==> config.mk <==
export PLATFORM = asap7
export DESIGN_NAME = alu_shift_datapath
export DESIGN_NICKNAME = d
export VERILOG_FILES = /design/src/rtl/alu_shift_datapath_pkg.sv /design/src/rtl/alu_shift_datapath_alu_unit.sv /design/src/rtl/alu_shift_datapath.sv
export SDC_FILE = /design/constraint.sdc
export NUM_CORES = 1
export LEC_CHECK = 0
export BUFFER_PORTS_ARGS = -buffer_cell BUFx3_ASAP7_75t_R
export CORE_MARGIN = 1.2
export CORE_UTILIZATION = 48
export CORNER = WC
export CTS_BUF_LIST = BUFx16f_ASAP7_75t_R
export DETAILED_ROUTE_END_ITERATION = 16
export GPL_TIMING_DRIVEN = 0
export PLACE_DENSITY = 0.65
export SLEW_MARGIN = 20
export SYNTH_ARGS = -nofsm -noshare
export SYNTH_HDL_FRONTEND = slang
export SYNTH_SLANG_ARGS = --single-unit
==> constraint.sdc <==
# times in ps, capacitances in fF
create_clock -name clk -period 1840 [get_ports clk]
set_input_delay 92 -clock clk [delete_from_list [all_inputs] [get_ports clk]]
set_output_delay 92 -clock clk [all_outputs]
set_load 3 [all_outputs]
==> src/rtl/alu_shift_datapath_pkg.sv <==
// alu_shift_datapath_pkg: ALU/shift encodings and FSM state type shared by the datapath
package alu_shift_datapath_pkg;
  localparam logic [2:0] OP_ADD   = 3'b000;
  localparam logic [2:0] OP_SUB   = 3'b001;
  localparam logic [2:0] OP_AND   = 3'b010;
  localparam logic [2:0] OP_OR    = 3'b011;
  localparam logic [2:0] OP_XOR   = 3'b100;
  localparam logic [2:0] OP_NOT   = 3'b101;
  localparam logic [2:0] OP_PASSM = 3'b110;
  localparam logic [2:0] OP_PASSA = 3'b111;
  localparam logic [1:0] SH_NONE  = 2'b00;
  localparam logic [1:0] SH_SLL   = 2'b01;
  localparam logic [1:0] SH_SRL   = 2'b10;
  localparam logic [1:0] SH_SRA   = 2'b11;
  typedef enum logic [1:0] {IDLE, ALU, SHIFT, WRITE} state_t;
endpackage

==> src/rtl/alu_shift_datapath_alu_unit.sv <==
// alu_unit: combinational ALU; carry is carry-out for add, borrow for subtract, else 0
module alu_unit
  import alu_shift_datapath_pkg::*;
#(
  parameter int WIDTH = 8
) (
  input  logic [WIDTH-1:0] a,
  input  logic [WIDTH-1:0] m,
  input  logic [2:0]       alu_op,
  output logic [WIDTH-1:0] x,
  output logic             carry
);
  logic [WIDTH:0] w_sum, w_dif;
  assign w_sum = {1'b0, a} + {1'b0, m};
  assign w_dif = {1'b0, a} - {1'b0, m};
  always_comb begin
    x = a;
    carry = 1'b0;
    case (alu_op)
      OP_ADD:   {carry, x} = w_sum;
      OP_SUB:   {carry, x} = w_dif;
      OP_AND:   x = a & m;
      OP_OR:    x = a | m;
      OP_XOR:   x = a ^ m;
      OP_NOT:   x = ~a;
      OP_PASSM: x = m;
      default:  x = a;
    endcase
  end
endmodule

==> src/rtl/alu_shift_datapath.sv <==
// alu_shift_datapath: multi-cycle ALU -> serial shifter -> Q/R write, one command at a time
module alu_shift_datapath
  import alu_shift_datapath_pkg::*;
#(
  parameter int WIDTH = 8,
  parameter int SHW   = $clog2(WIDTH)
) (
  input  logic             clk,
  input  logic             rst_n,
  input  logic             cmd_valid,
  output logic             cmd_ready,
  input  logic [WIDTH-1:0] A,
  input  logic [WIDTH-1:0] B,
  input  logic [2:0]       alu_op,
  input  logic             mux_sel,
  input  logic [1:0]       shift_op,
  input  logic [SHW-1:0]   shift_amt,
  input  logic             q_en,
  input  logic             r_en,
  output logic [WIDTH-1:0] Q,
  output logic             carry,
  output logic             done
);
  state_t           r_state, w_next;
  logic [WIDTH-1:0] r_a, r_b, r_x, r_r, r_q, w_m, w_x, w_sh;
  logic [2:0]       r_op;
  logic [1:0]       r_sop;
  logic [SHW-1:0]   r_amt, r_cnt;
  logic             r_sel, r_qen, r_ren, r_c, r_carry, r_done, w_c, w_acc;
  assign cmd_ready = r_state == IDLE;
  assign w_acc     = cmd_valid && cmd_ready;
  assign w_m       = r_sel ? r_r : r_b;
  assign Q         = r_q;
  assign carry     = r_carry;
  assign done      = r_done;
  alu_unit #(.WIDTH(WIDTH)) u_alu (.a(r_a), .m(w_m), .alu_op(r_op), .x(w_x), .carry(w_c));
  assign w_sh = r_sop == SH_SLL ? {r_x[WIDTH-2:0], 1'b0}
              : r_sop == SH_SRL ? {1'b0, r_x[WIDTH-1:1]}
              : {r_x[WIDTH-1], r_x[WIDTH-1:1]};
  always_ff @(posedge clk or negedge rst_n)
    if (!rst_n) r_state <= IDLE;
    else r_state <= w_next;
  always_comb begin
    w_next = IDLE;
    case (r_state)
      IDLE:    w_next = w_acc ? ALU : IDLE;
      ALU:     w_next = (r_sop != SH_NONE && r_amt != '0) ? SHIFT : WRITE;
      SHIFT:   w_next = r_cnt > SHW'(1) ? SHIFT : WRITE;
      default: w_next = IDLE;
    endcase
  end
  // R written by a command is visible to the next one since its ALU cycle follows the WRITE edge
  always_ff @(posedge clk or negedge rst_n)
    if (!rst_n) begin
      r_a     <= '0;
      r_b     <= '0;
      r_op    <= '0;
      r_sel   <= 1'b0;
      r_sop   <= '0;
      r_amt   <= '0;
      r_qen   <= 1'b0;
      r_ren   <= 1'b0;
      r_x     <= '0;
      r_c     <= 1'b0;
      r_cnt   <= '0;
      r_q     <= '0;
      r_r     <= '0;
      r_carry <= 1'b0;
      r_done  <= 1'b0;
    end else begin
      if (w_acc) begin
        r_a   <= A;
        r_b   <= B;
        r_op  <= alu_op;
        r_sel <= mux_sel;
        r_sop <= shift_op;
        r_amt <= shift_amt;
        r_qen <= q_en;
        r_ren <= r_en;
      end
      if (r_state == ALU) begin
        r_x   <= w_x;
        r_c   <= w_c;
        r_cnt <= r_amt;
      end
      if (r_state == SHIFT) begin
        r_x   <= w_sh;
        r_cnt <= r_cnt - SHW'(1);
      end
      if (r_state == WRITE) begin
        if (r_qen) r_q <= r_x;
        if (r_ren) r_r <= r_x;
        r_carry <= r_c;
      end
      r_done <= r_state == WRITE;
    end
endmodule

==> metrics.txt, run 1 <==
Reg clk slew, reported paths 15 ps; Die Area 185.0 um2; Synth warnings 1; Via density 7.067; Worst Hold Endpoint r_amt[0]$_DFFE_PN0P_; DIE HEIGHT 13.60 um; postcts setup bufs 0; post-cts sizing count 0; register area share after synthesis 37.13%; Critical Path Source Type flop; IO Pins 41; min Tclk post-route 682.2 ps; max_slew headroom 28.77%; first-pass GRT wire length 2031 um; Starting Density 50.13%; Core Area 120.1 um2; CP max FO 7; gr ovfl total 0; clock sink count 59; Worst R2R Setup Slack 1158 ps; die span in x 13.60 um; largest net degree at the start of global routing 60; 1st-iter DRT viols 83; worst r2r src r_sel$_DFFE_PN0P_; worst skew pair latency 66 ps; Worst-Margin Slew 227.9 ps; WP data arrival 737 ps; Fin Setup TNS 0 ps; fin nets 579; Num CTS Buffers 9; drt drc 0; f_max 1466 MHz; top cell type by total area after synthesis DFFASRHQNx1; CTS max path bufs 2; Worst Hold Depth 2; #FFs+latches synth 59; worst path required time 1895 ps; buffers added on ports 40; Hold Buf Count CTS 0; utilization after layout 59.85%; FF-to-FF path depth 13; most frequent cells in the layout AO21x1 (67), DFFASRHQNx1 (59), TIEHIx1 (59); Reg2Reg Capture Point r_x[7]$_DFFE_PN0P_; Final Slew Violations 0; post-DP HPWL 943.2 um; area growth from synthesis to layout 19.39%; Worst Setup Path Type flop to flop; outcome completed; worst hold start shift_amt[0]; Ant. Diodes 0; router iterations before antenna repair 3; final RePlAce weighted congestion 0.5647; CTS tree built; # rows 40; Synth top area share 37.13%; CP Capture Type flop; GRT Total Usage 8.724%; Setup violations, final 0; Max-Cap Viols 0; H-Tree Depth 3; final antenna-violating net count 0; synthesized area 60.23 um2; Post-Route WL 1272 um; vias post-DR 4459; top post-synthesis cells by area DFFASRHQNx1 (37%), AO21x1 (9.7%), NOR2x1 (5.5%); crit share post-route 37.07%; Fin. Hold Viols 0; clock skew 5.124 ps; layout cell share with drive strength beyond 1 32.67%; CTS root buf BUFx16f; commonest non-fill, non-tap cell in the layout AO21x1; worst hold path type primary input to flop; vias in the first global route 4054; Post-Syn Area per Cell 0.1375 um2; RSZ-0062 raised after global routing false; Unique masters post-synth 42; synthesized instance count 438; WL/cell 2.016 um
-- layout make-up --
cell class                 count  area, um2
tap                           80      2.333
timing repair buffer          40      3.514
buffer                        25      2.479
clock inverter                 6     0.4082
clock buffer                   9      2.887
inverter                      37      1.735
sequential                    59      22.37
multi-input combinational    316      33.61
tie                           59      2.581
fill                         671      48.23
-- critical path, cell delays in order (launching register included) --
cell         delay [ps]
DFFASRHQNx1         107
AND2x2               44
AO21x2               52
INVx4                27
MAJx2                46
FAx1                 41
MAJx2                61
MAJx2                48
MAJx2                46
MAJx2                45
XNOR2x1              29
AO221x1              48
AO32x1               46
BUFx2                29
-- cells in the mapped netlist, drive strengths merged --
| master | count |
|---|---|
| AO211 | 1 |
| AND3 | 16 |
| FA | 2 |
| AO221 | 10 |
| OR3 | 9 |
| AO32 | 8 |
| AOI211 | 5 |
| XNOR2 | 16 |
| DFFASRHQN | 59 |
| NAND2 | 28 |
| OAI21 | 7 |
| AO222 | 2 |
| OA211 | 8 |
| TIEHI | 1 |
| AND4 | 1 |
| XOR2 | 3 |
| AOI21 | 13 |
| OA21 | 22 |
| OA222 | 1 |
| NOR2 | 38 |
| INV | 37 |
| MAJ | 11 |
| AND2 | 27 |
| BUF | 25 |
| NOR3 | 1 |
| OAI22 | 7 |
| AO22 | 4 |
| AOI22 | 2 |
| OR2 | 3 |
| OR4 | 1 |
| NAND3 | 1 |
| AO21 | 69 |
-- cell families after synthesis --
logic type | count (synthesis) | synth area share (%)
AND/OR/NAND/NOR | 125 | 18.64
AO/OA/AOI/OAI | 159 | 29.00
flip-flops | 59 | 37.13
XOR/XNOR | 19 | 5.084
other | 1 | 0.07262
adder cells (fa/ha/maj) | 13 | 3.074
buffers and inverters | 62 | 6.996
-- registers in the layout (all words and copies together), names as in the netlist, 2 cells and up --
name and flops:
Q 8, r_b 8, r_state 2, r_amt 3, r_op 3, r_x 8, r_r 8, r_sop 2
r_cnt 3, r_a 8
-- per-layer routing --
| layer | vias to the layer above | wire, um | part of all wire, % | global-route usage, % |
|---|---|---|---|---|
| M7 | - | 0 | 0 | 0 |
| M6 | 0 | 0 | 0 | 0 |
| M5 | 0 | 21 | 1.7 | 1.921 |
| M4 | 19 | 124 | 9.7 | 2.755 |
| M3 | 278 | 612 | 48 | 16.74 |
| M2 | 2483 | 513 | 40 | 21.38 |
| M1 | 1679 | - | - | - |
-- worst max path at each step --
stage	cells after the start	slack (ps)	start	to
after CTS	13	1157	r_sel$_DFFE_PN0P_	r_x[7]$_DFFE_PN0P_
after global routing	13	1137	r_sel$_DFFE_PN0P_	r_x[7]$_DFFE_PN0P_
after floorplan	13	1189	r_sel$_DFFE_PN0P_	r_x[7]$_DFFE_PN0P_
after detailed placement	13	1162	r_sel$_DFFE_PN0P_	r_x[7]$_DFFE_PN0P_
after global placement	13	1163	r_sel$_DFFE_PN0P_	r_x[7]$_DFFE_PN0P_
final	13	1158	r_sel$_DFFE_PN0P_	r_x[7]$_DFFE_PN0P_
-- metrics by stage --
step / instance area (um2) / cells / hold slack, ps / setup WS (ps)
2_1_floorplan: 62.77 / 496 / 63.75 / 1189
3_3_place_gp: 68.60 / 616 / 103.1 / 1163
3_5_place_dp: 68.61 / 616 / 104.2 / 1162
4_1_cts: 71.91 / 631 / 54.99 / 1157
5_1_grt: 71.91 / 631 / 54.98 / 1137
6_report: 71.91 / 631 / 55.93 / 1158
Power of run 1 is not shown: default switching activity piles up to over one toggle a cycle in this logic, so the estimate is an artifact.
==> inputs of run 2 (changes only) <==
--- a/config.mk
+++ b/config.mk
@@ -12,7 +12,7 @@
 export CTS_BUF_LIST = BUFx16f_ASAP7_75t_R
 export DETAILED_ROUTE_END_ITERATION = 16
 export GPL_TIMING_DRIVEN = 0
-export PLACE_DENSITY = 0.65
+export PLACE_DENSITY = 0.68
 export SLEW_MARGIN = 20
 export SYNTH_ARGS = -nofsm -noshare
 export SYNTH_HDL_FRONTEND = slang
==> constraint.sdc (replaced) <==
# times in ps, capacitances in fF
create_clock -name clk -period 580 [get_ports clk]
set_input_delay 29 -clock clk [delete_from_list [all_inputs] [get_ports clk]]
set_output_delay 29 -clock clk [all_outputs]
set_load 3 [all_outputs]
==> metrics.txt, run 2 (synthesis gave the netlist of run 1 again) <==
layout cell share with drive strength beyond 1 38.51% (+5.8 points); Num CTS Buffers 9 (unchanged); Ant. Diodes 0 (unchanged); Starting Density 50.13% (unchanged); H-Tree Depth 3 (unchanged); FF-to-FF path depth 12 (-1); gr ovfl total 0 (unchanged); final hold slack 9.586 ps (-46.35 ps); commonest non-fill, non-tap cell in the layout AO21x1; Worst R2R Setup Slack -50 ps (-1208 ps); Die Area 185.0 um2 (unchanged); Final Slew Violations 0 (unchanged); drt drc 0 (unchanged); M4 Routed Length 134 um (+8.1%); Post-Route WL 1345 um (+5.7%); DIE HEIGHT 13.60 um (unchanged); Critical Path Source Type flop; die span in x 13.60 um (unchanged); vias post-DR 4759 (+6.7%); clock sink count 59 (unchanged); area growth from synthesis to layout 26.82%; CTS max path bufs 2 (unchanged); Fin. Hold Viols 0 (unchanged); router iterations before antenna repair 4 (+1); final antenna-violating net count 0 (unchanged); WL/cell 1.964 um (-2.6%); Setup violations, final 6 (+6); fin nets 632 (+9.2%); final RePlAce weighted congestion 0.5688 (+0.73%); WP data arrival 660 ps (-77 ps); M2 Wirelength 514 um (+0.19%); Worst Setup Path Type flop to flop; worst r2r src r_sel$_DFFE_PN0P_; vias in the first global route 4310 (+6.3%); largest net degree at the start of global routing 60 (unchanged); worst hold path type primary input to flop; CP max FO 6 (-1); CTS root buf BUFx16f; dpl cells 616 (unchanged); Setup crit start r_sel$_DFFE_PN0P_; Worst-Margin Slew 169.5 ps (-58.46 ps); min Tclk post-route 629.7 ps (-52.46 ps); Core Area 120.1 um2 (unchanged); f_max 1588 MHz (+8.3%); crit share post-route 108.6% (+71 points); Fin Setup TNS -194.2 ps (-194.2 ps); failing checks setup timing; Via density 6.947 (-1.7%); Max-Cap Viols 0 (unchanged); PnR worst setup slack -49.69 ps (-1208 ps); wire length on M3 664 um (+8.5%); clock skew 6.972 ps (+1.848 ps); RSZ-0062 raised after global routing true; Reg clk slew, reported paths 14 ps (about the same); GRT Total Usage 9.028% (+0.30 points); Non-Filler Instances 685 (+8.6%); Critical Path Sink r_x[7]$_DFFE_PN0P_; utilization after layout 63.58% (+3.7 points); first-pass GRT wire length 2092 um (+3.0%); CTS tree built; Reg2Reg Capture Point r_x[7]$_DFFE_PN0P_; buffers added on ports 40 (unchanged); max_slew headroom 47.04% (+18 points); IO Pins 41 (unchanged); 1st-iter DRT viols 93 (+12%); most frequent cells in the layout AO21x1 (66), BUFx2 (62), DFFASRHQNx1 (59), TIEHIx1 (59), BUFx3 (43); worst path required time 610 ps (-1285 ps); post-DP HPWL 941.3 um (-0.20%); worst skew pair latency 67 ps (+2 ps); # rows 40 (unchanged); outcome complete, but fails checks; CP Capture Type flop
## run 2: cell types whose count changed in the layout (fill, tap and decap cells not counted), moves of 2 or more
cell,change
INVx4,-2
BUFx3,+3
BUFx2,+48
INVx1,+2
## run 2: what timing repair did
action                                  in CTS  in global routing
hold endpoints to repair                    26                  7
setup buffers                               19                  6
gates resized for setup                      5                  2
hold buffers                                26                  2
endpoints found under the setup margin       5                  6
pin swaps                                   19                  8
## run 2: how the worst min path moves through the flow
stage / start / to / slack (ps) / depth (start not counted)
after floorplan: rst_n / Q[0]$_DFFE_PN0P_ / 0.8 / 0
after global placement: B[7] / r_b[7]$_DFFE_PN0P_ / 63 / 2
after detailed placement: A[7] / r_a[7]$_DFFE_PN0P_ / 63 / 2
after CTS: shift_op[0] / r_sop[0]$_DFFE_PN0P_ / 8 / 4
after global routing: shift_op[0] / r_sop[0]$_DFFE_PN0P_ / 9 / 4
final: shift_op[0] / r_sop[0]$_DFFE_PN0P_ / 10 / 4
## run 2: per-layer routing
| metal | vias up | share of wire (%) | global-route usage, % |
|---|---|---|---|
| M1 | 1786 | - | - |
| M2 | 2653 | 38 | 21.18 |
| M3 | 294 | 49 | 17.66 |
| M4 | 26 | 10 | 2.820 |
| M5 | 0 | 2.4 | 2.621 |
| M6 | 0 | 0 | 0 |
| M7 | - | 0 | 0 |
## run 2: final cells by class
class                      instances  area (um2)
buffer                            23       2.289
clock buffer                       9       2.887
clock inverter                     7      0.4374
fill                             632       43.75
inverter                          37       1.735
multi-input combinational        316       33.68
sequential                        59       22.37
tap                               80       2.333
tie                               59       2.581
timing repair buffer              95       8.077
## run 2: worst max-delay path: stages, from the launching register on
cell and delay (ps):
DFFASRHQNx1 100, BUFx6f 41, NAND2x2 15, OA211x2 63, MAJx2 49, FAx1 46, MAJx2 56, MAJx2 39
MAJx2 37, MAJx2 35, XNOR2x1 31, AO221x1 43, AO32x1 37
## run 2: through the flow
stage | worst slack (ps) | cell area [um2]
floorplan | -57.63 | 62.78
global route | -66.72 | 76.38
finish | -49.69 | 76.38
CTS | -47.03 | 75.15
detailed placement | -84.66 | 68.63
global placement | -83.30 | 68.61
Power of run 2 is left out for the same reason.
==> inputs of run 3 (changes only) <==
--- a/config.mk
+++ b/config.mk
@@ -6,13 +6,14 @@
 export NUM_CORES = 1
 export LEC_CHECK = 0
 export BUFFER_PORTS_ARGS = -buffer_cell BUFx3_ASAP7_75t_R
-export CORE_MARGIN = 1.2
-export CORE_UTILIZATION = 48
+export CELL_PAD_IN_SITES_DETAIL_PLACEMENT = 1
+export CELL_PAD_IN_SITES_GLOBAL_PLACEMENT = 1
+export CORE_UTILIZATION = 44
 export CORNER = WC
 export CTS_BUF_LIST = BUFx16f_ASAP7_75t_R
 export DETAILED_ROUTE_END_ITERATION = 16
 export GPL_TIMING_DRIVEN = 0
-export PLACE_DENSITY = 0.68
+export PLACE_DENSITY = 0.76
 export SLEW_MARGIN = 20
 export SYNTH_ARGS = -nofsm -noshare
 export SYNTH_HDL_FRONTEND = slang
==> constraint.sdc (replaced) <==
# times in ps, capacitances in fF
create_clock -name clk -period 580 [get_ports clk]
set_input_delay 87 -clock clk [delete_from_list [all_inputs] [get_ports clk]]
set_output_delay 87 -clock clk [all_outputs]
set_load 3 [all_outputs]
==> metrics.txt, run 3 (synthesis gave the netlist of run 1 again) <==
max_slew headroom 46.36% (-0.69 points); DR top layer M5; WL/cell 2.107 um (+7.3%); clock sink count 59 (unchanged); f_max 1567 MHz (-1.3%); die span in x 13.70 um (+0.72%); M2 Wirelength 558 um (+8.6%); WP data arrival 691 ps (+31 ps); Fin. Hold Viols 0 (unchanged); outcome complete, but fails checks; Hold Buf Count CTS 0 (-100%); H-Tree Depth 3 (unchanged); failing checks setup timing; Setup crit start r_sel$_DFFE_PN0P_; commonest non-fill, non-tap cell in the layout AO21x1; final RePlAce weighted congestion 0.5561 (-2.2%); Max-Cap Viols 0 (unchanged); most frequent cells in the layout AO21x1 (66), DFFASRHQNx1 (59), TIEHIx1 (59); DIE HEIGHT 13.70 um (+0.72%); Starting Density 44.48% (-5.7 points); Die Area 187.7 um2 (+1.4%); Worst-Margin Slew 171.7 ps (+2.194 ps); area growth from synthesis to layout 24.13%; router iterations before antenna repair 4 (unchanged); CTS max path bufs 2 (unchanged); vias in the first global route 4464 (+3.6%); 1st-iter DRT viols 94 (+1.1%); vias post-DR 4593 (-3.5%); worst hold path type primary input to asynchronous set/reset pin; IO Pins 41 (unchanged); # rows 43 (+7.5%); Via density 6.917 (-0.44%); CTS root buf BUFx16f; Non-Filler Instances 664 (-3.1%); PnR worst setup slack -58.09 ps (-8.402 ps); Worst Setup Path Type flop to flop; CP Capture Type flop; final antenna-violating net count 0 (unchanged); worst r2r src r_sel$_DFFE_PN0P_; Core Area 135.4 um2 (+13%); wire length on M3 724 um (+9.0%); fin nets 605 (-4.3%); Critical Path Source Type flop; dpl cells 624 (+1.3%); CTS tree built; clock skew 4.970 ps (-2.003 ps); Setup violations, final 7 (+1); Num CTS Buffers 9 (unchanged); Post-Route WL 1399 um (+4.0%); Final Slew Violations 0 (unchanged); worst path required time 633 ps (+22 ps); GRT Total Usage 9.394% (+0.37 points); drt drc 0 (unchanged); largest net degree at the start of global routing 25 (-58%); M4 Routed Length 87 um (-35%); gr ovfl total 0 (unchanged); first-pass GRT wire length 2265 um (+8.3%); buffers added on ports 40 (unchanged); layout cell share with drive strength beyond 1 35.81% (-2.7 points); worst skew pair latency 66 ps (-2 ps); post-DP HPWL 1033 um (+9.8%); crit share post-route 110.0% (+1.4 points); CP max FO 5 (-1); Ant. Diodes 0 (unchanged); min Tclk post-route 638.1 ps (+8.402 ps); fillers 992 (+57%); Reg clk slew, reported paths 14 ps (about the same); RSZ-0062 raised after global routing true
## run 3: cell count changes in the layout (fill, tap and decap cells not counted)
| cell | previous run | this run |
|---|---|---|
| BUFx6f | 8 | 11 |
| INVx5 | 1 | 0 |
| BUFx12f | 1 | 2 |
| INVx1 | 37 | 36 |
| BUFx2 | 62 | 31 |
| INVx4 | 1 | 2 |
| BUFx3 | 43 | 45 |
| BUFx16f | 10 | 9 |
| BUFx4 | 1 | 0 |
| INVx3 | 1 | 2 |
## run 3: critical path: stages, from the launching register on
cell and delay (ps):
DFFASRHQNx1 111, BUFx6f 44, NAND2x2 19, OA211x2 48, MAJx2 46, FAx1 39
MAJx2 55, MAJx2 48, BUFx3 30, NOR2x1 16, XNOR2x2 56, AO221x1 44
AO21x1 36, AO21x1 33
## run 3: layout make-up
type	count	area, um2	share of cell area, %
tie cells	59	2.581	3.452
multi-input cells	316	33.68	45.05
clock buffers	9	2.887	3.861
flip-flops and latches	59	22.37	29.91
plain buffers	23	2.289	3.062
repair buffers	68	6.269	8.385
well taps	86	2.508	3.354
inverters	37	1.750	2.340
clock inverters	7	0.4374	0.5850
## run 3: worst paths after layout
path                                       to  slack (ps)  cells after the start
max                        r_x[5]$_DFFE_PN0P_         -58                     13
min                          Q[6]$_DFFE_PN0P_          25                      1
max reg2reg                r_x[5]$_DFFE_PN0P_         -58                     13
min reg2reg                  Q[7]$_DFFE_PN0P_         104                      2
max in group asynchronous  r_b[0]$_DFFE_PN0P_         475                      2
min in group clk           r_b[3]$_DFFE_PN0P_          52                      2
## run 3: repair_timing
action | 4_1_cts | 5_1_grt
resized for setup | 9 | 3
setup buffers | 21 | 5
setup endpoints to repair | 5 | 5
pin swaps | 21 | 23
## run 3: per-layer routing
layer	GRT usage [%]	vias to the layer above
M1	-	1732
M2	21.32	2646
M3	19.46	185
M4	2.643	30
M5	2.259	0
M6	0	0
M7	0	-
## run 3: stage by stage
stage | instance area [um2] | worst slack (ps) | hold WS [ps] | setup TNS [ps] | utilization (%)
global route | 74.77 | -76.18 | 24.97 | -323.5 | 55.21
global placement | 68.79 | -88.83 | 103.4 | -256.0 | 50.80
floorplan | 62.78 | -57.63 | 58.75 | -114.0 | -
detailed placement | 69.31 | -90.61 | 94.36 | -269.4 | 51.18
finish | 74.77 | -58.09 | 25.29 | -216.8 | 55.21
CTS | 74.36 | -55.29 | 24.13 | -178.4 | 54.91
Power of run 3 is left out for the same reason.
